This design was run with modified .lib files in place of the original ASAP7 PDK's. Gate delays, capacitances and power were changed (see the excerpt below), so these are not the results of the original ASAP7. The PDK's .lef, .gds and wire RC files are unchanged.

**config.mk**
```make
export PLATFORM = asap7
export DESIGN_NAME = riscv_fetch_sequencer
export DESIGN_NICKNAME = d
export VERILOG_FILES = /design/src/rtl/riscv_pkg.sv /design/src/rtl/riscv_prog_ram.sv /design/src/rtl/riscv_fetch_sequencer.sv
export SDC_FILE = /design/constraint.sdc
export NUM_CORES = 1
export LEC_CHECK = 0
export BUFFER_PORTS_ARGS = -buffer_cell BUFx2_ASAP7_75t_R
export CAP_MARGIN = 20
export CORE_ASPECT_RATIO = 0.6
export CORE_MARGIN = 1
export CORE_UTILIZATION = 40
export CORNER = TC
export CTS_CLUSTER_SIZE = 14
export DETAILED_ROUTE_END_ITERATION = 6
export SLEW_MARGIN = 20
export SYNTH_ARGS = -nofsm -noshare
export SYNTH_HDL_FRONTEND = slang
export SYNTH_SLANG_ARGS = --single-unit
export TC_NLDM_LIB_FILES = /design/modified/asap7sc7p5t_AO_RVT_TT_nldm_211120.lib /design/modified/asap7sc7p5t_INVBUF_RVT_TT_nldm_220122.lib /design/modified/asap7sc7p5t_OA_RVT_TT_nldm_211120.lib /design/modified/asap7sc7p5t_SIMPLE_RVT_TT_nldm_211120.lib /design/modified/asap7sc7p5t_SEQ_RVT_TT_nldm_220123.lib
```
**constraint.sdc**
```tcl
# times in ps, capacitances in fF
create_clock -name clk -period 780 [get_ports clk]
set_input_delay 78 -clock clk [delete_from_list [all_inputs] [get_ports clk]]
set_output_delay 78 -clock clk [all_outputs]
set_load 0.5 [all_outputs]
```
**src/rtl/riscv_pkg.sv**
```systemverilog
// Shared definitions for the RISC-V fetch sequencer:
// the canonical NOP, the stop word, and the sequencer state encoding.
package riscv_pkg;

  localparam logic [31:0] RISCV_NOP = 32'h0000_0013;
  localparam logic [31:0] STOP_WORD = 32'h0000_0000;

  typedef enum logic [1:0] {
    SEQ_IDLE = 2'd0,
    SEQ_RUN  = 2'd1,
    SEQ_DONE = 2'd2
  } seq_state_e;

endpackage

```
**src/rtl/riscv_prog_ram.sv**
```systemverilog
// Program buffer: synchronous write, asynchronous read, no reset on the array
// so that its contents are simply undefined after power-up.
module riscv_prog_ram #(
  parameter int WIDTH = 32,
  parameter int DEPTH = 16,
  localparam int AW = $clog2(DEPTH)
) (
  input  logic             clk,
  input  logic             we,
  input  logic [AW-1:0]    waddr,
  input  logic [WIDTH-1:0] wdata,
  input  logic [AW-1:0]    raddr,
  output logic [WIDTH-1:0] rdata
);

  logic [WIDTH-1:0] mem_r [DEPTH];

  // Append port used by the host load handshake.
  always_ff @(posedge clk) begin
    if (we) begin
      mem_r[waddr] <= wdata;
    end
  end

  assign rdata = mem_r[raddr];

endmodule

```
**src/rtl/riscv_fetch_sequencer.sv**
```systemverilog
// Fetch sequencer: buffers a host-loaded program and feeds riscv_top one
// instruction per clock (free-run or single-step), padding idle cycles with NOP.
module riscv_fetch_sequencer
  import riscv_pkg::*;
#(
  parameter int WIDTH = 32,
  parameter int DEPTH = 16,
  localparam int AW = $clog2(DEPTH)
) (
  input  logic             clk,
  input  logic             rst,
  input  logic             load_valid,
  output logic             load_ready,
  input  logic [WIDTH-1:0] load_data,
  input  logic             start,
  input  logic             step,
  input  logic             halt_req,
  input  logic             clear,
  output logic [WIDTH-1:0] instr_out,
  output logic             instr_valid,
  output logic [AW-1:0]    pc,
  output logic [AW:0]      prog_len,
  output logic             busy,
  output logic             done
);

  localparam logic [AW:0]      FULL_LEN = (AW+1)'(DEPTH);
  localparam logic [AW:0]      ONE_LEN  = (AW+1)'(1);
  localparam logic [AW:0]      ZERO_LEN = (AW+1)'(0);
  localparam logic [WIDTH-1:0] NOP_W    = WIDTH'(RISCV_NOP);
  localparam logic [WIDTH-1:0] STOP_W   = WIDTH'(STOP_WORD);

  // The internal pointer has one extra bit so "pc == prog_len == DEPTH" is
  // distinguishable; the visible pc saturates at DEPTH-1 instead of wrapping.
  function automatic logic [AW-1:0] sat_pc(input logic [AW:0] p);
    logic [AW-1:0] r;
    if (p[AW]) begin
      r = {AW{1'b1}};
    end else begin
      r = p[AW-1:0];
    end
    return r;
  endfunction

  seq_state_e       state_r, state_s;
  logic [AW:0]      pc_r, pc_s;
  logic [AW:0]      plen_r, plen_s;
  logic [WIDTH-1:0] instr_r, instr_s;
  logic             valid_r, valid_s;
  logic [AW-1:0]    pc_out_r;
  logic             busy_r, done_r;

  logic             accept_s;
  logic [WIDTH-1:0] rdata_s;
  logic             stop_s;
  logic             last_s;
  logic             can_step_s;
  logic [AW:0]      plen_acc_s;

  assign load_ready = (state_r == SEQ_IDLE) && (plen_r < FULL_LEN);
  assign accept_s   = load_valid && load_ready;
  assign plen_acc_s = accept_s ? (plen_r + ONE_LEN) : plen_r;

  riscv_prog_ram #(
    .WIDTH (WIDTH),
    .DEPTH (DEPTH)
  ) u_prog_ram (
    .clk   (clk),
    .we    (accept_s),
    .waddr (plen_r[AW-1:0]),
    .wdata (load_data),
    .raddr (pc_r[AW-1:0]),
    .rdata (rdata_s)
  );

  assign stop_s     = (rdata_s == STOP_W);
  assign last_s     = (pc_r == (plen_r - ONE_LEN));
  assign can_step_s = (pc_r < plen_r);

  // Next-state, pointer and issue decode; halt_req > clear > start > step.
  always_comb begin
    state_s = state_r;
    pc_s    = pc_r;
    plen_s  = plen_acc_s;
    instr_s = NOP_W;
    valid_s = 1'b0;
    case (state_r)
      SEQ_IDLE: begin
        if (halt_req) begin
          state_s = SEQ_IDLE;
        end else if (clear) begin
          plen_s = ZERO_LEN;
          pc_s   = ZERO_LEN;
        end else if (start) begin
          // a word accepted in this same cycle counts toward a non-empty buffer
          if (plen_acc_s != ZERO_LEN) begin
            state_s = SEQ_RUN;
            pc_s    = ZERO_LEN;
          end else begin
            state_s = SEQ_IDLE;
          end
        end else if (step) begin
          if (can_step_s && !stop_s) begin
            instr_s = rdata_s;
            valid_s = 1'b1;
            pc_s    = pc_r + ONE_LEN;
          end else begin
            state_s = SEQ_DONE;
          end
        end else begin
          state_s = SEQ_IDLE;
        end
      end
      SEQ_RUN: begin
        if (halt_req) begin
          state_s = SEQ_IDLE;
        end else if (stop_s) begin
          state_s = SEQ_DONE;
        end else begin
          instr_s = rdata_s;
          valid_s = 1'b1;
          pc_s    = pc_r + ONE_LEN;
          if (last_s) begin
            state_s = SEQ_DONE;
          end else begin
            state_s = SEQ_RUN;
          end
        end
      end
      SEQ_DONE: begin
        if (halt_req) begin
          state_s = SEQ_DONE;
        end else if (clear) begin
          state_s = SEQ_IDLE;
          plen_s  = ZERO_LEN;
          pc_s    = ZERO_LEN;
        end else if (start && (plen_r != ZERO_LEN)) begin
          state_s = SEQ_RUN;
          pc_s    = ZERO_LEN;
        end else begin
          state_s = SEQ_DONE;
        end
      end
      default: begin
        state_s = SEQ_IDLE;
        pc_s    = ZERO_LEN;
        plen_s  = ZERO_LEN;
      end
    endcase
  end

  // State, pointers and registered outputs.
  always_ff @(posedge clk or negedge rst) begin
    if (!rst) begin
      state_r  <= SEQ_IDLE;
      pc_r     <= ZERO_LEN;
      plen_r   <= ZERO_LEN;
      instr_r  <= NOP_W;
      valid_r  <= 1'b0;
      pc_out_r <= {AW{1'b0}};
      busy_r   <= 1'b0;
      done_r   <= 1'b0;
    end else begin
      state_r  <= state_s;
      pc_r     <= pc_s;
      plen_r   <= plen_s;
      instr_r  <= instr_s;
      valid_r  <= valid_s;
      pc_out_r <= sat_pc(pc_s);
      busy_r   <= (state_s == SEQ_RUN);
      done_r   <= (state_s == SEQ_DONE);
    end
  end

  assign instr_out   = instr_r;
  assign instr_valid = valid_r;
  assign pc          = pc_out_r;
  assign prog_len    = plen_r;
  assign busy        = busy_r;
  assign done        = done_r;

endmodule

```
**asap7_excerpts/config.mk**
```make
# Excerpt of asap7/config.mk
# The design's config.mk overrides what is set with ?=.
export DONT_USE_CELLS          = *x1p*_ASAP7* *xp*_ASAP7*
export DONT_USE_CELLS          += SDF* ICG*
export PLACE_DENSITY ?= 0.60
export MIN_ROUTING_LAYER       ?= M2
export MIN_CLK_ROUTING_LAYER   ?= M4
export MAX_ROUTING_LAYER       ?= M7
```
**asap7_excerpts/tech.lef**
```lef
# Excerpt of asap7/lef/asap7_tech_1x_201209.lef
LAYER M2
  TYPE ROUTING ;
  DIRECTION HORIZONTAL ;
  WIDTH 0.018 ;
  PITCH 0.045 0.036 ;
END M2
LAYER M3
  TYPE ROUTING ;
  DIRECTION VERTICAL ;
  PITCH 0.036 ;
  WIDTH 0.018 ;
END M3
LAYER M4
  TYPE ROUTING ;
  DIRECTION HORIZONTAL ;
  PITCH 0.048 ;
  WIDTH 0.024 ;
END M4
LAYER M5
  TYPE ROUTING ;
  DIRECTION VERTICAL ;
  PITCH 0.048 ;
  WIDTH 0.024 ;
END M5
LAYER M6
  TYPE ROUTING ;
  DIRECTION HORIZONTAL ;
  PITCH 0.064 ;
  WIDTH 0.032 ;
END M6
LAYER M7
  TYPE ROUTING ;
  DIRECTION VERTICAL ;
  PITCH 0.064 ;
  WIDTH 0.032 ;
  TYPE ROUTING ;
  DIRECTION VERTICAL ;
END M7
# Excerpt of asap7/lef/asap7sc7p5t_28_R_1x_220121a.lef
SITE asap7sc7p5t
  CLASS CORE ;
  SIZE 0.054 BY 0.270 ;
END asap7sc7p5t
```
**asap7_excerpts/setRC.tcl**
```tcl
# Excerpt of asap7/setRC.tcl
# Resistance in kohm and capacitance in fF, per um of wire. Final timing uses extracted values instead.
set_layer_rc -layer M2 -resistance 4.62311E-02 -capacitance 1.84542E-01
set_layer_rc -layer M3 -resistance 3.63251E-02 -capacitance 1.53955E-01
set_layer_rc -layer M4 -resistance 2.03083E-02 -capacitance 1.89434E-01
set_layer_rc -layer M5 -resistance 1.93005E-02 -capacitance 1.71593E-01
set_layer_rc -layer M6 -resistance 1.18619E-02 -capacitance 1.76146E-01
set_layer_rc -layer M7 -resistance 1.25311E-02 -capacitance 1.47030E-01
set_wire_rc -signal -resistance 3.23151E-02 -capacitance 1.73323E-01
set_wire_rc -clock -resistance 5.13971E-02 -capacitance 1.44549E-01
```
**asap7_excerpts/modified/cells.lib**
```liberty
/* Modified .lib (not the original ASAP7 values) */
/* An excerpt, not the whole library; the values are the modified ones that the flow read. It holds,
   for a selection of cell families, the type with the most total area after synthesis of run 1.
   Some cells of the worst setup path after synthesis of run 1 are included. Delay tables are given
   for some arcs of that path, cut to the rows and columns near its slews and loads. Where several
   tables fit an arc's edges, the slowest sets its delay; tables that set no delay on this path are
   left out. Further tables are examples, with their first few index points only. Units and nominal
   conditions, the same in each file, are given once. Everything else is left out. */
/* /design/modified/asap7sc7p5t_AO_RVT_TT_nldm_211120.lib (modified) */
library (asap7sc7p5t_AO_RVT_TT_nldm_211120) {
  delay_model : table_lookup;
  capacitive_load_unit (1,ff);
  leakage_power_unit : "1pW";
  time_unit : "1ps";
  voltage_unit : "1V";
  nom_voltage : 0.7;
  lu_table_template (delay_template_7x7_x1) {
    variable_1 : input_net_transition;
    variable_2 : total_output_net_capacitance;
  }
  power_lut_template (power_template_7x7_x1) {
    variable_1 : input_transition_time;
    variable_2 : total_output_net_capacitance;
  }
  cell (AO21x1_ASAP7_75t_R) {
    area : 0.08748;
    leakage_power () {
      value : 90.9998;
    }
    pin (Y) {
      direction : output;
      function : "(A1 * A2) + (B)";
      max_capacitance : 46.08;
      internal_power () {
        related_pin : "B";
        when : "(!A1 * !A2)";
        rise_power (power_template_7x7_x1) {
          index_1 ("5, 10, 20");
          index_2 ("0.72, 1.44, 2.88");
          values ( \
            "0.104104, 0.10828, 0.111698", \
            "0.0998194, 0.103759, 0.107303", \
            "0.0956211, 0.0989415, 0.103414" \
          );
        }
      }
    }
    pin (A1) {
      direction : input;
      capacitance : 0.461501;
    }
    pin (A2) {
      direction : input;
      capacitance : 0.473117;
    }
    pin (B) {
      direction : input;
      capacitance : 0.473712;
    }
  }
  cell (AOI22x1_ASAP7_75t_R) {
    area : 0.1458;
    pin (Y) {
      direction : output;
      function : "(!A1 * !B1) + (!A1 * !B2) + (!A2 * !B1) + (!A2 * !B2)";
      max_capacitance : 46.08;
      timing () {
        related_pin : "A1";
        timing_sense : negative_unate;
        timing_type : combinational;
        when : "(A2 * !B1 * B2)";
        cell_fall (delay_template_7x7_x1) {
          index_1 ("10, 20");
          index_2 ("0.72, 1.44");
          values ( \
            "7.73598, 9.58655", \
            "9.24706, 11.3763" \
          );
        }
      }
    }
    pin (A1) {
      direction : input;
      capacitance : 0.889138;
    }
    pin (A2) {
      direction : input;
      capacitance : 1.00054;
    }
    pin (B1) {
      direction : input;
      capacitance : 0.811288;
    }
    pin (B2) {
      direction : input;
      capacitance : 0.930721;
    }
  }
}
/* /design/modified/asap7sc7p5t_INVBUF_RVT_TT_nldm_220122.lib (modified) */
library (asap7sc7p5t_INVBUF_RVT_TT_nldm_211120) {
  lu_table_template (delay_template_7x7_x1) {
    variable_1 : input_net_transition;
    variable_2 : total_output_net_capacitance;
  }
  cell (BUFx2_ASAP7_75t_R) {
    area : 0.0729;
    leakage_power () {
      value : 75.0343;
    }
    pin (Y) {
      direction : output;
      function : "A";
      max_capacitance : 92.16;
      timing () {
        related_pin : "A";
        timing_sense : positive_unate;
        timing_type : combinational;
        cell_fall (delay_template_7x7_x1) {
          index_1 ("5, 10");
          index_2 ("1.44, 2.88");
          values ( \
            "14.4058, 16.7838", \
            "15.7204, 18.1153" \
          );
        }
      }
    }
    pin (A) {
      direction : input;
      capacitance : 0.400709;
    }
  }
  cell (INVx1_ASAP7_75t_R) {
    area : 0.04374;
    leakage_power () {
      value : 36.8343;
    }
    pin (Y) {
      direction : output;
      function : "!A";
      max_capacitance : 46.08;
    }
    pin (A) {
      direction : input;
      capacitance : 0.471145;
    }
  }
  cell (INVx3_ASAP7_75t_R) {
    area : 0.0729;
    pin (Y) {
      direction : output;
      function : "!A";
      max_capacitance : 92.16;
      timing () {
        related_pin : "A";
        timing_sense : negative_unate;
        timing_type : combinational;
        cell_rise (delay_template_7x7_x1) {
          index_1 ("20, 40, 80");
          index_2 ("1.44, 2.88");
          values ( \
            "11.3059, 14.6313", \
            "15.0465, 19.8157", \
            "20.2008, 26.7923" \
          );
        }
      }
    }
    pin (A) {
      direction : input;
      capacitance : 1.34281;
    }
  }
}
/* /design/modified/asap7sc7p5t_OA_RVT_TT_nldm_211120.lib (modified) */
library (asap7sc7p5t_OA_RVT_TT_nldm_211120) {
  lu_table_template (delay_template_7x7_x1) {
    variable_1 : input_net_transition;
    variable_2 : total_output_net_capacitance;
  }
  cell (OA211x2_ASAP7_75t_R) {
    area : 0.11664;
    leakage_power () {
      value : 69.7162;
    }
    pin (Y) {
      direction : output;
      function : "(A1 * B * C) + (A2 * B * C)";
      max_capacitance : 92.16;
      timing () {
        related_pin : "B";
        timing_sense : positive_unate;
        timing_type : combinational;
        when : "(A1 * A2 * C)";
        cell_fall (delay_template_7x7_x1) {
          index_1 ("5, 10, 20");
          index_2 ("1.44, 2.88");
          values ( \
            "21.4049, 23.8505", \
            "22.4696, 24.9356", \
            "24.4828, 26.937" \
          );
        }
      }
    }
    pin (A1) {
      direction : input;
      capacitance : 0.444164;
    }
    pin (A2) {
      direction : input;
      capacitance : 0.470386;
    }
    pin (B) {
      direction : input;
      capacitance : 0.358369;
    }
    pin (C) {
      direction : input;
      capacitance : 0.368053;
    }
  }
}
/* /design/modified/asap7sc7p5t_SIMPLE_RVT_TT_nldm_211120.lib (modified) */
library (asap7sc7p5t_SIMPLE_RVT_TT_nldm_211120) {
  lu_table_template (delay_template_7x7_x1) {
    variable_1 : input_net_transition;
    variable_2 : total_output_net_capacitance;
  }
  power_lut_template (power_template_7x7_x1) {
    variable_1 : input_transition_time;
    variable_2 : total_output_net_capacitance;
  }
  cell (AND2x2_ASAP7_75t_R) {
    area : 0.08748;
    leakage_power () {
      value : 59.9144;
    }
    pin (Y) {
      direction : output;
      function : "(A * B)";
      max_capacitance : 92.16;
      timing () {
        related_pin : "B";
        timing_sense : positive_unate;
        timing_type : combinational;
        cell_rise (delay_template_7x7_x1) {
          index_1 ("20, 40");
          index_2 ("1.44, 2.88");
          values ( \
            "21.1993, 24.3486", \
            "25.6833, 28.9097" \
          );
        }
      }
    }
    pin (A) {
      direction : input;
      capacitance : 0.343161;
    }
    pin (B) {
      direction : input;
      capacitance : 0.373689;
    }
  }
  cell (NAND2x1_ASAP7_75t_R) {
    area : 0.08748;
    leakage_power () {
      value : 64.7772;
    }
    pin (Y) {
      direction : output;
      function : "(!A) + (!B)";
      max_capacitance : 46.08;
      timing () {
        related_pin : "A";
        timing_sense : negative_unate;
        timing_type : combinational;
        cell_rise (delay_template_7x7_x1) {
          index_1 ("5, 10");
          index_2 ("0.72, 1.44, 2.88");
          values ( \
            "10.3771, 13.3413, 19.1228", \
            "12.0925, 15.154, 20.9162" \
          );
        }
      }
    }
    pin (A) {
      direction : input;
      capacitance : 0.990183;
    }
    pin (B) {
      direction : input;
      capacitance : 0.990331;
    }
  }
  cell (NOR2x1_ASAP7_75t_R) {
    area : 0.08748;
    leakage_power () {
      value : 65.6502;
    }
    pin (Y) {
      direction : output;
      function : "(!A * !B)";
      max_capacitance : 46.08;
      timing () {
        related_pin : "A";
        timing_sense : negative_unate;
        timing_type : combinational;
        cell_rise (delay_template_7x7_x1) {
          index_1 ("5, 10");
          index_2 ("0.72, 1.44, 2.88");
          values ( \
            "10.2557, 13.356, 19.4637", \
            "11.9173, 15.042, 21.1814" \
          );
        }
      }
      internal_power () {
        related_pin : "B";
        rise_power (power_template_7x7_x1) {
          index_1 ("5, 10, 20");
          index_2 ("0.72, 1.44, 2.88");
          values ( \
            "0.16878, 0.172088, 0.174465", \
            "0.163429, 0.168519, 0.169931", \
            "0.159755, 0.162467, 0.16548" \
          );
        }
      }
    }
    pin (A) {
      direction : input;
      capacitance : 0.841142;
    }
    pin (B) {
      direction : input;
      capacitance : 0.854431;
    }
  }
  cell (OR3x1_ASAP7_75t_R) {
    area : 0.08748;
    leakage_power () {
      value : 66.187;
    }
    pin (Y) {
      direction : output;
      function : "(A) + (B) + (C)";
      max_capacitance : 46.08;
    }
    pin (A) {
      direction : input;
      capacitance : 0.556018;
    }
    pin (B) {
      direction : input;
      capacitance : 0.519878;
    }
    pin (C) {
      direction : input;
      capacitance : 0.520147;
    }
  }
  cell (OR5x1_ASAP7_75t_R) {
    area : 0.11664;
    pin (Y) {
      direction : output;
      function : "(A) + (B) + (C) + (D) + (E)";
      max_capacitance : 46.08;
      timing () {
        related_pin : "B";
        timing_sense : positive_unate;
        timing_type : combinational;
        cell_fall (delay_template_7x7_x1) {
          index_1 ("10, 20, 40");
          index_2 ("0.72, 1.44");
          values ( \
            "37.2108, 41.2995", \
            "39.1206, 43.2135", \
            "43.0707, 47.1066" \
          );
        }
      }
    }
    pin (A) {
      direction : input;
      capacitance : 0.485661;
    }
    pin (B) {
      direction : input;
      capacitance : 0.441487;
    }
    pin (C) {
      direction : input;
      capacitance : 0.439926;
    }
    pin (D) {
      direction : input;
      capacitance : 0.440518;
    }
    pin (E) {
      direction : input;
      capacitance : 0.475587;
    }
  }
  cell (TIEHIx1_ASAP7_75t_R) {
    area : 0.04374;
    leakage_power () {
      value : 0.543636;
    }
    pin (H) {
      direction : output;
      function : "1";
    }
  }
  cell (XNOR2x2_ASAP7_75t_R) {
    area : 0.16038;
    leakage_power () {
      value : 92.2494;
    }
    pin (Y) {
      direction : output;
      function : "(A * B) + (!A * !B)";
      max_capacitance : 92.16;
      timing () {
        related_pin : "A";
        timing_sense : positive_unate;
        timing_type : combinational;
        when : "B";
        cell_rise (delay_template_7x7_x1) {
          index_1 ("5, 10, 20");
          index_2 ("1.44, 2.88, 5.76");
          values ( \
            "16.0878, 18.8028, 23.4654", \
            "16.936, 19.6507, 24.3142", \
            "18.5876, 21.2933, 25.9394" \
          );
        }
      }
    }
    pin (A) {
      direction : input;
      capacitance : 0.865663;
    }
    pin (B) {
      direction : input;
      capacitance : 0.83691;
    }
  }
}
/* /design/modified/asap7sc7p5t_SEQ_RVT_TT_nldm_220123.lib (modified) */
library (asap7sc7p5t_SEQ_RVT_TT_nldm_220123) {
  lu_table_template (delay_template_7x7) {
    variable_1 : input_net_transition;
    variable_2 : total_output_net_capacitance;
  }
  power_lut_template (passive_power_template_7x1) {
    variable_1 : input_transition_time;
  }
  cell (DFFASRHQNx1_ASAP7_75t_R) {
    area : 0.37908;
    pin (QN) {
      direction : output;
      function : "IQN";
      max_capacitance : 46.08;
      timing () {
        related_pin : "CLK";
        timing_sense : non_unate;
        timing_type : rising_edge;
        cell_fall (delay_template_7x7) {
          index_1 ("5, 10");
          index_2 ("2.88, 5.76");
          values ( \
            "60.4945, 72.5808", \
            "62.0509, 74.1371" \
          );
        }
      }
    }
    pin (CLK) {
      direction : input;
      capacitance : 0.425867;
    }
    pin (D) {
      direction : input;
      capacitance : 0.516745;
    }
    pin (RESETN) {
      direction : input;
      capacitance : 0.680607;
    }
    pin (SETN) {
      direction : input;
      capacitance : 0.993094;
    }
    ff (IQN,IQNN) {
      clear : "!SETN";
      clocked_on : "CLK";
      next_state : "!D";
      preset : "!RESETN";
    }
  }
  cell (DFFHQNx1_ASAP7_75t_R) {
    area : 0.2916;
    leakage_power () {
      value : 87.3001;
    }
    pin (QN) {
      direction : output;
      function : "IQN";
      max_capacitance : 46.08;
    }
    pin (CLK) {
      direction : input;
      capacitance : 0.436757;
      internal_power () {
        when : "(!D * !QN)";
        fall_power (passive_power_template_7x1) {
          index_1 ("5, 10");
          values ( \
            "0.642697, 0.638854" \
          );
        }
      }
    }
    pin (D) {
      direction : input;
      capacitance : 0.514116;
    }
    ff (IQN,IQNN) {
      clocked_on : "CLK";
      next_state : "!D";
    }
  }
}
```
# results with the modified .lib
[Word-level counts from Yosys, hierarchy flattened]
Memory sizes are Yosys's and may differ from the RTL's.
Index checks and enable logic that the tools add are counted.
Cells by class
  add/subtract/negate cells: 3
  order comparisons: 2
  equality and inequality tests: 5
  muxes and demuxes: 48
  reduce and logical (&&, ||, !) cells: 10
Operators with widths (number)
  $mux 32: 7
  $mux 5: 14
  $pmux 32 s2: 1
  $logic_not 32->1: 1
  $mux 2: 11
  $pmux 5 s3: 1
  $add 5x1->5 const B: 2
  $mux 1: 10
  $pmux 5 s2: 1
  $reduce_bool 5->1: 2
  $pmux 2 s3: 1
  $eq 5x5->1: 1
  $lt 5x5->1: 1
  $lt 5x5->1 const B: 1
  $sub 5x1->5 const B: 1
  $eq 2x1->1 const B: 2
  $eq 2x2->1 const B: 2
  $logic_and 1x1->1: 4
  $mux 4: 1
  $logic_not 2->1: 1
  $pmux 1 s2: 1
  $reduce_or 2->1: 1
  $logic_not 1->1: 1
Storage, ports and cells
  register bits after elaboration: 51
  RAM bits: 512
  input port bits: 39
  output and inout bits: 45
  word-level logic and storage cells: 77
  memories: 1
Memory list
  u_prog_ram.mem_r: depth 16, bits a word 32, rd ports 1, clocked after Yosys merged registers in 0, write ports 1, line riscv_prog_ram.sv:16  | logic [WIDTH-1:0] mem_r [DEPTH];

[Depth between registers and ports, before layout]
Gate-level depths: netlist of run 1.
  depth after elaboration: 11
  mapped depth: 16
  mapped depth without buffers: 11

[Hierarchy]
A second synthesis of run 1 with hierarchy kept.
Unflattened totals
  cell total of the unflattened synthesis: 2926
  area, all modules: 387.128 sq um
Modules (own cells, without submodules)
  riscv_prog_ram: instances 1, cells an instance 2673, area an instance 351.291 sq um, seq. area each 149.299 sq um
  riscv_fetch_sequencer: instances 1, cells an instance 253, area an instance 35.838 sq um, seq. area each 18.575 sq um

[Worst setup path after synthesis of run 1]
OpenSTA, ideal clock, no wires.
  path type: reg-to-reg
  start: register pc_r[2]
  end: register instr_r[27], in the netlist instr_out[27]
  library setup time: 6.7 ps
  data arrival time: 373.1 ps
  required time: 773.3 ps
  setup slack: 400.2 ps
  cell stages (with the launch flop): 16
  path buffers: 6
  clock period less this slack: 379.8 ps
  cell sequence: DFFASRHQNx1 > INVx3 > AND2x2 > BUFx6f > BUFx3 > AOI22x1 > AND3x1 > OR4x1 > OR5x1 > OR5x1 > BUFx3 > AND4x1 > BUFx3 > BUFx3 > OA211x2 > BUFx2
Between the ends
  word-level cells in the longest chain between the ends: 10
  elaborated cells between the ends (all ways): 13
  those cells by class: order compare (1); mux (8); reduce/logical (3); memory (1)
RTL lines
  start: declaration: line riscv_fetch_sequencer.sv:46  | logic [AW:0] pc_r, pc_s;
  start signal: assignment: line riscv_fetch_sequencer.sv:165  | pc_r <= pc_s;
  $mem_v2 16x32
  $logic_not 32->1: line riscv_fetch_sequencer.sv:76  | assign stop_s = (rdata_s == STOP_W);
  $logic_not 1->1: line riscv_fetch_sequencer.sv:103  | if (can_step_s && !stop_s) begin
  $logic_and 1x1->1: line riscv_fetch_sequencer.sv:103
  $mux 32: line riscv_fetch_sequencer.sv:103
  $mux 32: line riscv_fetch_sequencer.sv:102  | end else if (step) begin
  $mux 32: line riscv_fetch_sequencer.sv:94  | end else if (start) begin
  $mux 32: line riscv_fetch_sequencer.sv:91  | end else if (clear) begin
  $mux 32: line riscv_fetch_sequencer.sv:89  | if (halt_req) begin
  $pmux 32 s2 (*): line riscv_fetch_sequencer.sv:87  | case (state_r)
  net instr_s[27]: line riscv_fetch_sequencer.sv:48  | logic [WIDTH-1:0] instr_r, instr_s;
  end signal: assignment: line riscv_fetch_sequencer.sv:167  | instr_r <= instr_s;
  end: declaration: line riscv_fetch_sequencer.sv:48
Mark *: on every way through the listed nets, which the timed path passes. The rest lies on a longest branch.

[Final worst setup path of run 1]
  start: register pc_r[0]
  end: register instr_r[0], in the netlist instr_out[0]
Same word-level chain as after synthesis.

[Cells and area after synthesis of run 1, for the excerpt's cell types]
Cells by type
  DFFHQNx1: number 512, total area 149.299 sq um
  AO21x1: number 735, total area 64.298 sq um
  NOR2x1: number 516, total area 45.140 sq um
  AND2x2: number 234, total area 20.470 sq um
  DFFASRHQNx1: number 49, total area 18.575 sq um
  BUFx2: number 216, total area 15.746 sq um
  AOI22x1: number 65, total area 9.477 sq um
  OA211x2: number 59, total area 6.882 sq um
  NAND2x1: number 55, total area 4.811 sq um
  INVx1: number 95, total area 4.155 sq um
  OR3x1: number 23, total area 2.012 sq um
  XNOR2x2: number 4, total area 0.642 sq um
  OR5x1: number 4, total area 0.467 sq um
  INVx3: number 3, total area 0.219 sq um
  TIEHIx1: number 1, total area 0.044 sq um
  types not in the excerpt (21): number 248, total area 26.594 sq um
  total: number 2819, total area 368.830 sq um

[Worst setup path after synthesis of run 1, arc by arc]
OpenSTA, ideal clock, no wires.
Launch
  path type: reg-to-reg
  launch clock arrival: 0.0 ps
Arcs
  DFFASRHQNx1: timing arc CLK -> QN, edge in and out rise -> fall, input transition 0.0 ps, fanout 7, load 4.05 fF, arc delay 63.8 ps, arrival at the output 63.8 ps
  INVx3: timing arc A -> Y, edge in and out fall -> rise, input transition 41.0 ps, fanout 7, load 2.57 fF, arc delay 18.9 ps, arrival at the output 82.8 ps
  AND2x2: timing arc B -> Y, edge in and out rise -> rise, input transition 21.3 ps, fanout 2, load 1.30 fF, arc delay 21.2 ps, arrival at the output 104.0 ps
  BUFx6f: timing arc A -> Y, edge in and out rise -> rise, input transition 10.0 ps, fanout 10, load 7.04 fF, arc delay 15.4 ps, arrival at the output 119.4 ps
  BUFx3: timing arc A -> Y, edge in and out rise -> rise, input transition 11.4 ps, fanout 10, load 7.24 fF, arc delay 20.4 ps, arrival at the output 139.9 ps
  AOI22x1: timing arc A1 -> Y, edge in and out rise -> fall, input transition 19.7 ps, fanout 1, load 0.38 fF, arc delay 8.2 ps, arrival at the output 148.1 ps
  AND3x1: timing arc C -> Y, edge in and out fall -> fall, input transition 12.6 ps, fanout 2, load 1.02 fF, arc delay 16.8 ps, arrival at the output 164.8 ps
  OR4x1: timing arc C -> Y, edge in and out fall -> fall, input transition 9.0 ps, fanout 1, load 0.44 fF, arc delay 31.7 ps, arrival at the output 196.5 ps
  OR5x1: timing arc D -> Y, edge in and out fall -> fall, input transition 10.8 ps, fanout 1, load 0.44 fF, arc delay 39.8 ps, arrival at the output 236.4 ps
  OR5x1: timing arc B -> Y, edge in and out fall -> fall, input transition 12.7 ps, fanout 1, load 0.47 fF, arc delay 36.3 ps, arrival at the output 272.7 ps
  BUFx3: timing arc A -> Y, edge in and out fall -> fall, input transition 12.9 ps, fanout 8, load 4.86 fF, arc delay 18.9 ps, arrival at the output 291.5 ps
  AND4x1: timing arc C -> Y, edge in and out fall -> fall, input transition 12.1 ps, fanout 1, load 0.47 fF, arc delay 15.1 ps, arrival at the output 306.6 ps
  BUFx3: timing arc A -> Y, edge in and out fall -> fall, input transition 6.2 ps, fanout 7, load 3.24 fF, arc delay 15.4 ps, arrival at the output 322.0 ps
  BUFx3: timing arc A -> Y, edge in and out fall -> fall, input transition 9.4 ps, fanout 10, load 3.83 fF, arc delay 16.9 ps, arrival at the output 338.9 ps
  OA211x2: timing arc B -> Y, edge in and out fall -> fall, input transition 10.4 ps, fanout 1, load 0.40 fF, arc delay 20.8 ps, arrival at the output 359.6 ps
  BUFx2: timing arc A -> Y, edge in and out fall -> fall, input transition 7.3 ps, fanout 1, load 0.51 fF, arc delay 13.5 ps, arrival at the output 373.1 ps
End of the path
  data arrival time: 373.1 ps
  required time: 773.3 ps
  setup slack: 400.2 ps

# results with the modified .lib
==> summary.md, run 1 <==
| Metric | Value |
|---|---|
| Outcome | completed |
| Largest delay share family, worst path | simple AND/OR/NAND/NOR gates |
| Slowest stage delay, CP | 91 ps |
| Synth async-reset ratio | 0.0873 |
| Worst Setup End Kind | flip-flop |
| Die area | 1050 um^2 |
| Yosys cell types | 36 |
| Die height | 25.5 um |
| CP Launch Type | flip-flop |
| Worst-path clk slew | 10 ps |
| Most common cell in the netlist | AO21x1 |
| Ys flop type | DFFHQNx1 |
| Total clock sinks | 561 |
| Fin Setup TNS | 0 ps |
| Static leakage | 187 nW |
| Placer congestion estimate | 0.565 |
| Crit Path Category | flip-flop to flip-flop |
| Detailed Place HPWL | 5120 um |
| Multi-input logic area | 177 um^2 |
| Number of nets in the layout | 2820 |
| Max Freq | 1.57 GHz |
| Initial Utilization | 0.406 |
| Mapped Cells | 2819 |
| Post-Route WL | 8850 um |
| Post-cts repair resize count | 0 |
| Reg area | 168 um^2 |
| Fin. Hold Viols | 0 |
| Hold Crit Class | input port to asynchronous set/reset pin |
| Total power | 0.00361 W |
| Worst vdd ir | 2.38 mV |
| Synth top cells by count | AO21x1 (735), NOR2x1 (516), DFFHQNx1 (512) |
| Mapped Avg Cell Area | 0.131 um^2 |
| Core area | 909 um^2 |
| Global route overflow | 0 |
| Crit path top cell by count | OR5x1 |
| IO Pins | 84 |
| Root Buffer Master | BUFx8 |
| Syn Std Cell Area | 369 um^2 |
| CP cell instances | INVx6 -> BUFx6f -> AO21x1 -> AOI22x1 -> AND3x1 -> OR4x1 -> OR5x1 -> OR5x1 -> AND4x1 -> BUFx3 -> INVx1 -> OR2x2 |
| IO buf count | 83 |
| Clock Path Buffers | 3 |
| Num rows | 86 |
| Vias per cell | 8.11 |
| Insertion delay to the later sink of the worst-skew pair | 72 ps |
| Fillers | 4280 |
| Routed Antenna Nets | 0 |
| CTS tree | built |
| Post-synthesis sequential area ratio | 0.455 |
| Number of global-route vias before repair | 21978 |
| Initial DRC count | 539 |
| Wire per inst | 2.93 um |
| Global-route wire length before repair | 13100 um |
| Tmin final | 635 ps |
| Via count | 24482 |
| Area growth syn-to-layout | 4.13% |
| Yosys top cell area share | 0.405 |
| Worst path buffer plus inverter count | 4 |
| TritonCTS Buffers | 46 |
| N_diodes | 0 |
| Die width | 41.2 um |
| TritonRoute pass-1 iters | 4 |
| Area leader, netlist | DFFHQNx1 |
| CP Max Fanout | 65 |
| Final setup skew | 7.47 ps |
| Fraction of layout cells with a size suffix above 1 | 0.198 |
| H-tree Lvls | 2 |
| Hold Buf Count CTS | 0 |
| Yosys warning count | 1 |
| Largest net degree at the start of global routing | 176 |
| Total GRT Usage | 0.0999 |
| Relative slew slack | 0.152 |
| WP data required | 834 ps |
| Top cells by area, synth | DFFHQNx1 (40%), AO21x1 (17%), NOR2x1 (12%) |
| Critical path arrival | 689 ps |
| RSZ-0062 raised after global routing | no |
| Final Cycle Share | 0.814 |
| Final max-slew violation count | 0 |
| Drt drc | 0 |
| Power Dens Cells | 9390 nW/um^2 |
| Worst-margin pin slew | 272 ps |
| Max-cap violations | 0 |
| Post-CTS Setup Inserts | 0 |
| Post-Route Utilization | 0.422 |
| Final setup vio count | 0 |
| CP max-delay cell | DFFASRHQNx1 |
| #FFs+latches synth | 561 |
## power by group
| group | internal (W) | switching [W] | leakage, nW |
|---|---|---|---|
| Combinational | 0.000713 | 0.000513 | 128 |
| Clock | 0.000358 | 0.000289 | 13.9 |
| Sequential | 0.00156 | 0.000174 | 45.7 |
| Total | 0.00263 | 0.000976 | 187 |
## cells in the final DEF, fill, tap and decap left out, types with 4 or more instances in the layout
master / instances
AND2x2: 234
AND3x1: 60
AO21x1: 735
AO221x1: 8
AO22x1: 27
AOI21x1: 6
AOI22x1: 65
BUFx16f: 44
BUFx2: 100
BUFx3: 32
BUFx6f: 7
BUFx8: 5
DFFASRHQNx1: 49
DFFHQNx1: 512
INVx1: 94
NAND2x1: 55
NOR2x1: 516
OA211x2: 59
OA21x2: 33
OAI21x1: 17
OR2x2: 22
OR3x1: 23
OR4x1: 18
OR5x1: 4
TIEHIx1: 49
XNOR2x2: 4
## worst register-to-register path, stage by stage, from the launching register on
cell	delay, ps
DFFASRHQNx1	91
INVx6	72
BUFx6f	43
AO21x1	82
AOI22x1	8
AND3x1	23
OR4x1	45
OR5x1	44
OR5x1	61
AND4x1	53
BUFx3	41
INVx1	34
OR2x2	22
## per-layer routing
metal	vias up	wire length, um	track usage
M6	0	0	0
M4	176	850	0.0285
M2	13654	3870	0.255
M1	9271	-	-
M7	-	0	0
M5	0	193	0.0157
M3	1381	3930	0.189
## kinds of logic (layout without fill, tap and decap cells)
kind of cell,count (synthesis),after routing,share of synthesized area
buffers and inverters,355,289,0.0657
other,1,49,0.000119
DFF,561,561,0.455
AOI/OAI and AO/OA,959,959,0.253
and+or+nand+nor,937,937,0.224
xor gates and xnor gates,6,6,0.00261
## final timing paths
kind	from	end	slack, ps	depth (start not counted)
max	pc_r[0]	instr_out[0]	145	12
min	rst	prog_len[0]	28	2
max reg2reg	pc_r[0]	instr_out[0]	145	12
min reg2reg	u_prog_ram.mem_r[2][10]	u_prog_ram.mem_r[2][10]	54	2
max in group asynchronous	rst	instr_out[4]	663	2
min in group clk	clear	state_r[0]	32	3
## through the flow
stage	setup WS, ps	hold slack (ps)	instances	cell area [um^2]
6_report	145	27.9	3017	384
5_1_grt	137	27.3	3017	384
4_1_cts	180	27.2	3017	384
3_5_place_dp	180	54.6	2949	367
3_3_place_gp	184	55.3	2949	367
2_1_floorplan	400	53.1	2867	371
## state kept, by name, indices dropped and copies added (netlist names)
register and cells:
pc_r 5, state_r 1, prog_len 5, u_prog_ram.mem_r 512
instr_out 32, done 1, pc 4, instr_valid 1
## layout make-up
class / instances / share of cell area
flip-flops and latches: 561 / 0.437
clock inverters: 1 / 0.000987
clock buffers: 67 / 0.0425
repair buffers: 122 / 0.0257
inverters: 99 / 0.0117
well taps: 216 / 0.0164
tie cells: 49 / 0.00558
multi-input cells: 1902 / 0.460
No activity file was read; power rests on OpenSTA's default activity.
==> run 2: changes to the inputs <==
- clock period: 780 -> 510 ps (I/O delays scaled with it)
# results with the modified .lib
==> summary.md, run 2 (synthesis results as in run 1) <==
| Metric | Value |
|---|---|
| Largest delay share family, worst path | simple AND/OR/NAND/NOR gates |
| Post-Route WL | 9060 um |
| RSZ-0062 raised after global routing | no |
| Crit Path Category | flip-flop to flip-flop |
| Top reg by flops | u_prog_ram.mem_r |
| Vias per cell | 8.13 |
| Total power | 0.00554 W |
| Initial Utilization | 0.406 |
| Reg power frac | 0.479 |
| Worst vdd ir | 3.57 mV |
| Max-cap violations | 0 |
| Core area | 909 um^2 |
| Power Dens Cells | 14200 nW/um^2 |
| Relative slew slack | 0.386 |
| DR WL M3 | 4040 um |
| Multi-input logic area | 177 um^2 |
| Most frequent cells in the layout | AO21x1 (735), NOR2x1 (516), DFFHQNx1 (512) |
| Global-route wire length before repair | 13200 um |
| Die width | 41.2 um |
| CTS tree | built |
| Die area | 1050 um^2 |
| Pint | 0.00403 W |
| WP data required | 561 ps |
| TritonCTS Buffers | 46 |
| Root Buffer Master | BUFx8 |
| CP max-delay cell | DFFASRHQNx1 |
| Placer congestion estimate | 0.555 |
| Max Freq | 2.00 GHz |
| CP Launch Type | flip-flop |
| Total GRT Usage | 0.101 |
| Worst Setup End Kind | flip-flop |
| Fraction of layout cells with a size suffix above 1 | 0.211 |
| Clk network pwr share | 0.177 |
| Hold WS | 9.08 ps |
| TritonRoute pass-1 iters | 4 |
| Critical path arrival | 551 ps |
| Switch Pwr | 0.00151 W |
| Num rows | 86 |
| Number of global-route vias before repair | 21980 |
| Fin Setup TNS | 0 ps |
| Die height | 25.5 um |
| Worst-margin pin slew | 196 ps |
| Via count | 24881 |
| Fillers | 4241 |
| Reg area | 168 um^2 |
| Commonest non-fill, non-tap cell in the layout | AO21x1 |
| Largest net degree at the start of global routing | 82 |
| Final Cycle Share | 0.980 |
| Number of nets in the layout | 2862 |
| Sw frac | 0.273 |
| IO Pins | 84 |
| M4 Wirelength | 837 um |
| Initial DRC count | 605 |
| Detailed Place HPWL | 5540 um |
| Post-Place Cells | 2984 |
| Logic gate share of total power | 0.345 |
| Area growth syn-to-layout | 5.61% |
| Worst path buffer plus inverter count | 3 |
| Drt drc | 0 |
| Insertion delay to the later sink of the worst-skew pair | 72 ps |
| Layout Cells excl Fill | 3062 |
| Hold Crit Class | input port to flip-flop |
| Wire per inst | 2.96 um |
| Slowest stage delay, CP | 51 ps |
| Final max-slew violation count | 0 |
| Total clock sinks | 561 |
| H-tree Lvls | 2 |
| Final setup vio count | 0 |
| Fin. Hold Viols | 0 |
| CP cell instances | BUFx6f -> BUFx6f -> AND2x2 -> AO21x1 -> AO22x1 -> OR4x1 -> OAI21x1 -> OR5x1 -> OR5x1 -> AND4x1 -> BUFx3 -> AND3x1 |
| Post-cts repair resize count | 0 |
| CP Max Fanout | 81 |
| Worst-path clk slew | 11 ps |
| Wl on M2 | 4000 um |
| IO buf count | 83 |
| Tmin final | 500 ps |
| Clock Path Buffers | 3 |
| Outcome | completed |
| Routed Antenna Nets | 0 |
| Static leakage | 194 nW |
| Post-Route Utilization | 0.429 |
| Global route overflow | 0 |
| N_diodes | 0 |
| Final setup skew | 7.62 ps |
| Number of flip-flops in the largest register | 512 |
==> run 2: changes by cell type in the layout (fill, tap and decap cells not counted) <==
cell	delta
BUFx6f	+27
BUFx2	+8
BUFx5	+1
INVx8	+1
BUFx4	-1
BUFx3	+9
==> run 2: through the flow <==
step / cell area, um^2 / setup slack (ps)
after floorplan: 371 / 130
after global placement: 372 / 27.7
after detailed placement: 372 / 24.7
after CTS: 389 / 19.9
after global routing: 390 / 10.7
final: 390 / 10.2
==> run 2: final timing paths <==
kind | start | to | slack, ps | cells past startpoint
hold reg to reg | u_prog_ram.mem_r[2][10] | u_prog_ram.mem_r[2][10] | 56 | 2
setup / recovery | pc_r[0] | instr_out[21] | 10 | 12
max in group asynchronous | rst | instr_out[23] | 443 | 5
setup reg to reg | pc_r[0] | instr_out[21] | 10 | 12
min in group asynchronous | rst | state_r[0] | 10 | 4
hold / removal | halt_req | state_r[0] | 9 | 3
==> run 2: cell type report <==
type,count,area share
Timing Repair Buffer,164,0.0399
Tie cell,49,0.00550
Tap cell,216,0.0162
Clock inverter,2,0.00135
Inverter,99,0.0115
Clock buffer,69,0.0411
Multi-Input combinational cell,1902,0.454
Sequential cell,561,0.431
==> run 2: power groups by stage <==
stage          sequential [W]  combinational, W  clock [W]
2_1_floorplan         0.00264           0.00169          0
3_3_place_gp          0.00268           0.00187          0
3_5_place_dp          0.00269           0.00189          0
4_1_cts               0.00266           0.00190   0.000984
5_1_grt               0.00268           0.00200    0.00103
6_report              0.00265           0.00191   0.000978
==> run 2: what timing repair did <==
item,in CTS,in global routing
hold buffers,1,3
hold endpoints to repair,1,17
setup buffers,0,1
endpoints found under the setup margin,0,11
==> run 2: tightest hold or removal path, cell delays in order <==
cell	delay, ps
BUFx2	17
OR4x1	16
NAND2x1	8
==> run 2: per-layer routing <==
layer  GRT usage  up-vias  part of all wire
M4        0.0241      191             0.092
M3         0.191     1383              0.45
M6             0        0                 0
M5        0.0151        0             0.020
M7             0        -                 0
M1             -     9358                 -
M2         0.263    13949              0.44
==> run 3: changes to the inputs <==
- CAP_MARGIN: 20 -> unset
- CTS_BUF_LIST: unset -> BUFx16f_ASAP7_75t_R
# results with the modified .lib
==> summary.md, run 3 (synthesis results as in run 1) <==
| Metric | Value |
|---|---|
| Via count | 24859 |
| Final max-slew violation count | 0 |
| Highest metal used | M5 |
| Fin. Hold Viols | 0 |
| Initial Utilization | 0.406 |
| IO Pins | 84 |
| Total GRT Usage | 0.101 |
| TritonRoute pass-1 iters | 4 |
| Post-Route Utilization | 0.428 |
| Worst vdd ir | 3.54 mV |
| M4 Wirelength | 823 um |
| Number of global-route vias before repair | 21953 |
| Relative slew slack | 0.406 |
| Root Buffer Master | BUFx16f |
| Power Dens Cells | 14200 nW/um^2 |
| CP Max Fanout | 81 |
| Fin Setup TNS | 0 ps |
| Final setup margin | 10.0 ps |
| Insertion delay to the later sink of the worst-skew pair | 61 ps |
| Worst-margin pin slew | 190 ps |
| Total power | 0.00554 W |
| Number of flip-flops in the largest register | 512 |
| Max-cap violations | 0 |
| Pre-CTS WS | 24.7 ps |
| DR WL M3 | 4030 um |
| Worst Setup End Kind | flip-flop |
| Placer congestion estimate | 0.555 |
| Static leakage | 194 nW |
| Die width | 41.2 um |
| Hold WS | 11.2 ps |
| Fraction of layout cells with a size suffix above 1 | 0.203 |
| CP Launch Type | flip-flop |
| Final setup skew | 6.91 ps |
| IO buf count | 83 |
| Final setup vio count | 0 |
| Final Cycle Share | 0.980 |
| Outcome | completed |
| Global route overflow | 0 |
| Flop2flop setup slack | 10 ps |
| Routed Antenna Nets | 0 |
| Die area | 1050 um^2 |
| Initial DRC count | 621 |
| Drt drc | 0 |
| Most frequent cells in the layout | AO21x1 (735), NOR2x1 (516), DFFHQNx1 (512) |
| Critical path arrival | 539 ps |
| Hold Crit Class | input port to asynchronous set/reset pin |
| Detailed Place HPWL | 5540 um |
| Commonest non-fill, non-tap cell in the layout | AO21x1 |
| Wl on M2 | 4000 um |
| Num rows | 86 |
| Worst-path clk slew | 11 ps |
| Top reg by flops | u_prog_ram.mem_r |
| Die height | 25.5 um |
| Crit Path Category | flip-flop to flip-flop |
| Vias per cell | 8.12 |
| Number of nets in the layout | 2860 |
| RSZ-0062 raised after global routing | no |
| Max Freq | 2.00 GHz |
| N_diodes | 0 |
| Core area | 909 um^2 |
| Clock Path Buffers | 3 |
| WP data required | 549 ps |
| Tmin final | 500 ps |
| TritonCTS Buffers | 46 |
| Total clock sinks | 561 |
| Global-route wire length before repair | 13200 um |
| Post-Route WL | 9050 um |
| Area growth syn-to-layout | 5.59% |
| H-tree Lvls | 2 |
| Wire per inst | 2.96 um |
| CTS tree | built |
| Largest net degree at the start of global routing | 82 |
-- run 3: cell types whose count changed in the layout (fill, tap and decap cells not counted) --
cell / before / now
BUFx16f: 44 / 49
BUFx2: 108 / 85
BUFx5: 1 / 0
BUFx8: 5 / 0
INVx1: 94 / 116
-- run 3: layout make-up --
cell class	instances	area, um^2
flip-flops and latches	561	168
multi-input cells	1902	177
fillers	4245	520
well taps	216	6.30
repair buffers	162	15.4
tie cells	49	2.14
inverters	99	4.49
clock inverters	24	1.49
clock buffers	47	15.1
-- run 3: worst paths after layout --
path / startpoint / cells after the start / endpoint
max in group asynchronous: rst / 4 / instr_out[23]
min reg2reg: u_prog_ram.mem_r[2][10] / 2 / u_prog_ram.mem_r[2][10]
max reg2reg: pc_r[0] / 12 / instr_out[21]
min: rst / 3 / state_r[0]
min in group clk: clear / 3 / state_r[0]
max: pc_r[0] / 12 / instr_out[21]
-- run 3: worst max-delay path, stage by stage (launching register included) --
cell and delay, ps:
DFFASRHQNx1 51, BUFx6f 19, BUFx6f 20, AND2x2 47, AO21x1 20, AO22x1 22, OR4x1 39, OAI21x1 10
OR5x1 24, OR5x1 44, AND4x1 38, BUFx3 42, AND3x1 30
-- run 3: timing repair --
action,CTS,global route
endpoints found under the setup margin,0,11
resized for setup,0,0
hold endpoints to repair,0,5
hold buffers,0,2
setup buffers,0,1
-- run 3: layer usage --
| metal | up-vias | global-route usage |
|---|---|---|
| M1 | 9354 | - |
| M2 | 13942 | 0.263 |
| M3 | 1369 | 0.190 |
| M4 | 194 | 0.0242 |
| M5 | 0 | 0.0156 |
| M6 | 0 | 0 |
| M7 | - | 0 |
-- run 3: through the flow --
| stage | cells | area, um^2 |
|---|---|---|
| after CTS | 3055 | 388 |
| after global routing | 3060 | 389 |
| final | 3060 | 389 |
| after floorplan | 2867 | 371 |
| after detailed placement | 2984 | 372 |
| after global placement | 2984 | 372 |
-- run 3: where the power goes --
part           switching, W  internal, W
Sequential         0.000267      0.00239
Clock              0.000447     0.000535
Combinational      0.000800      0.00111
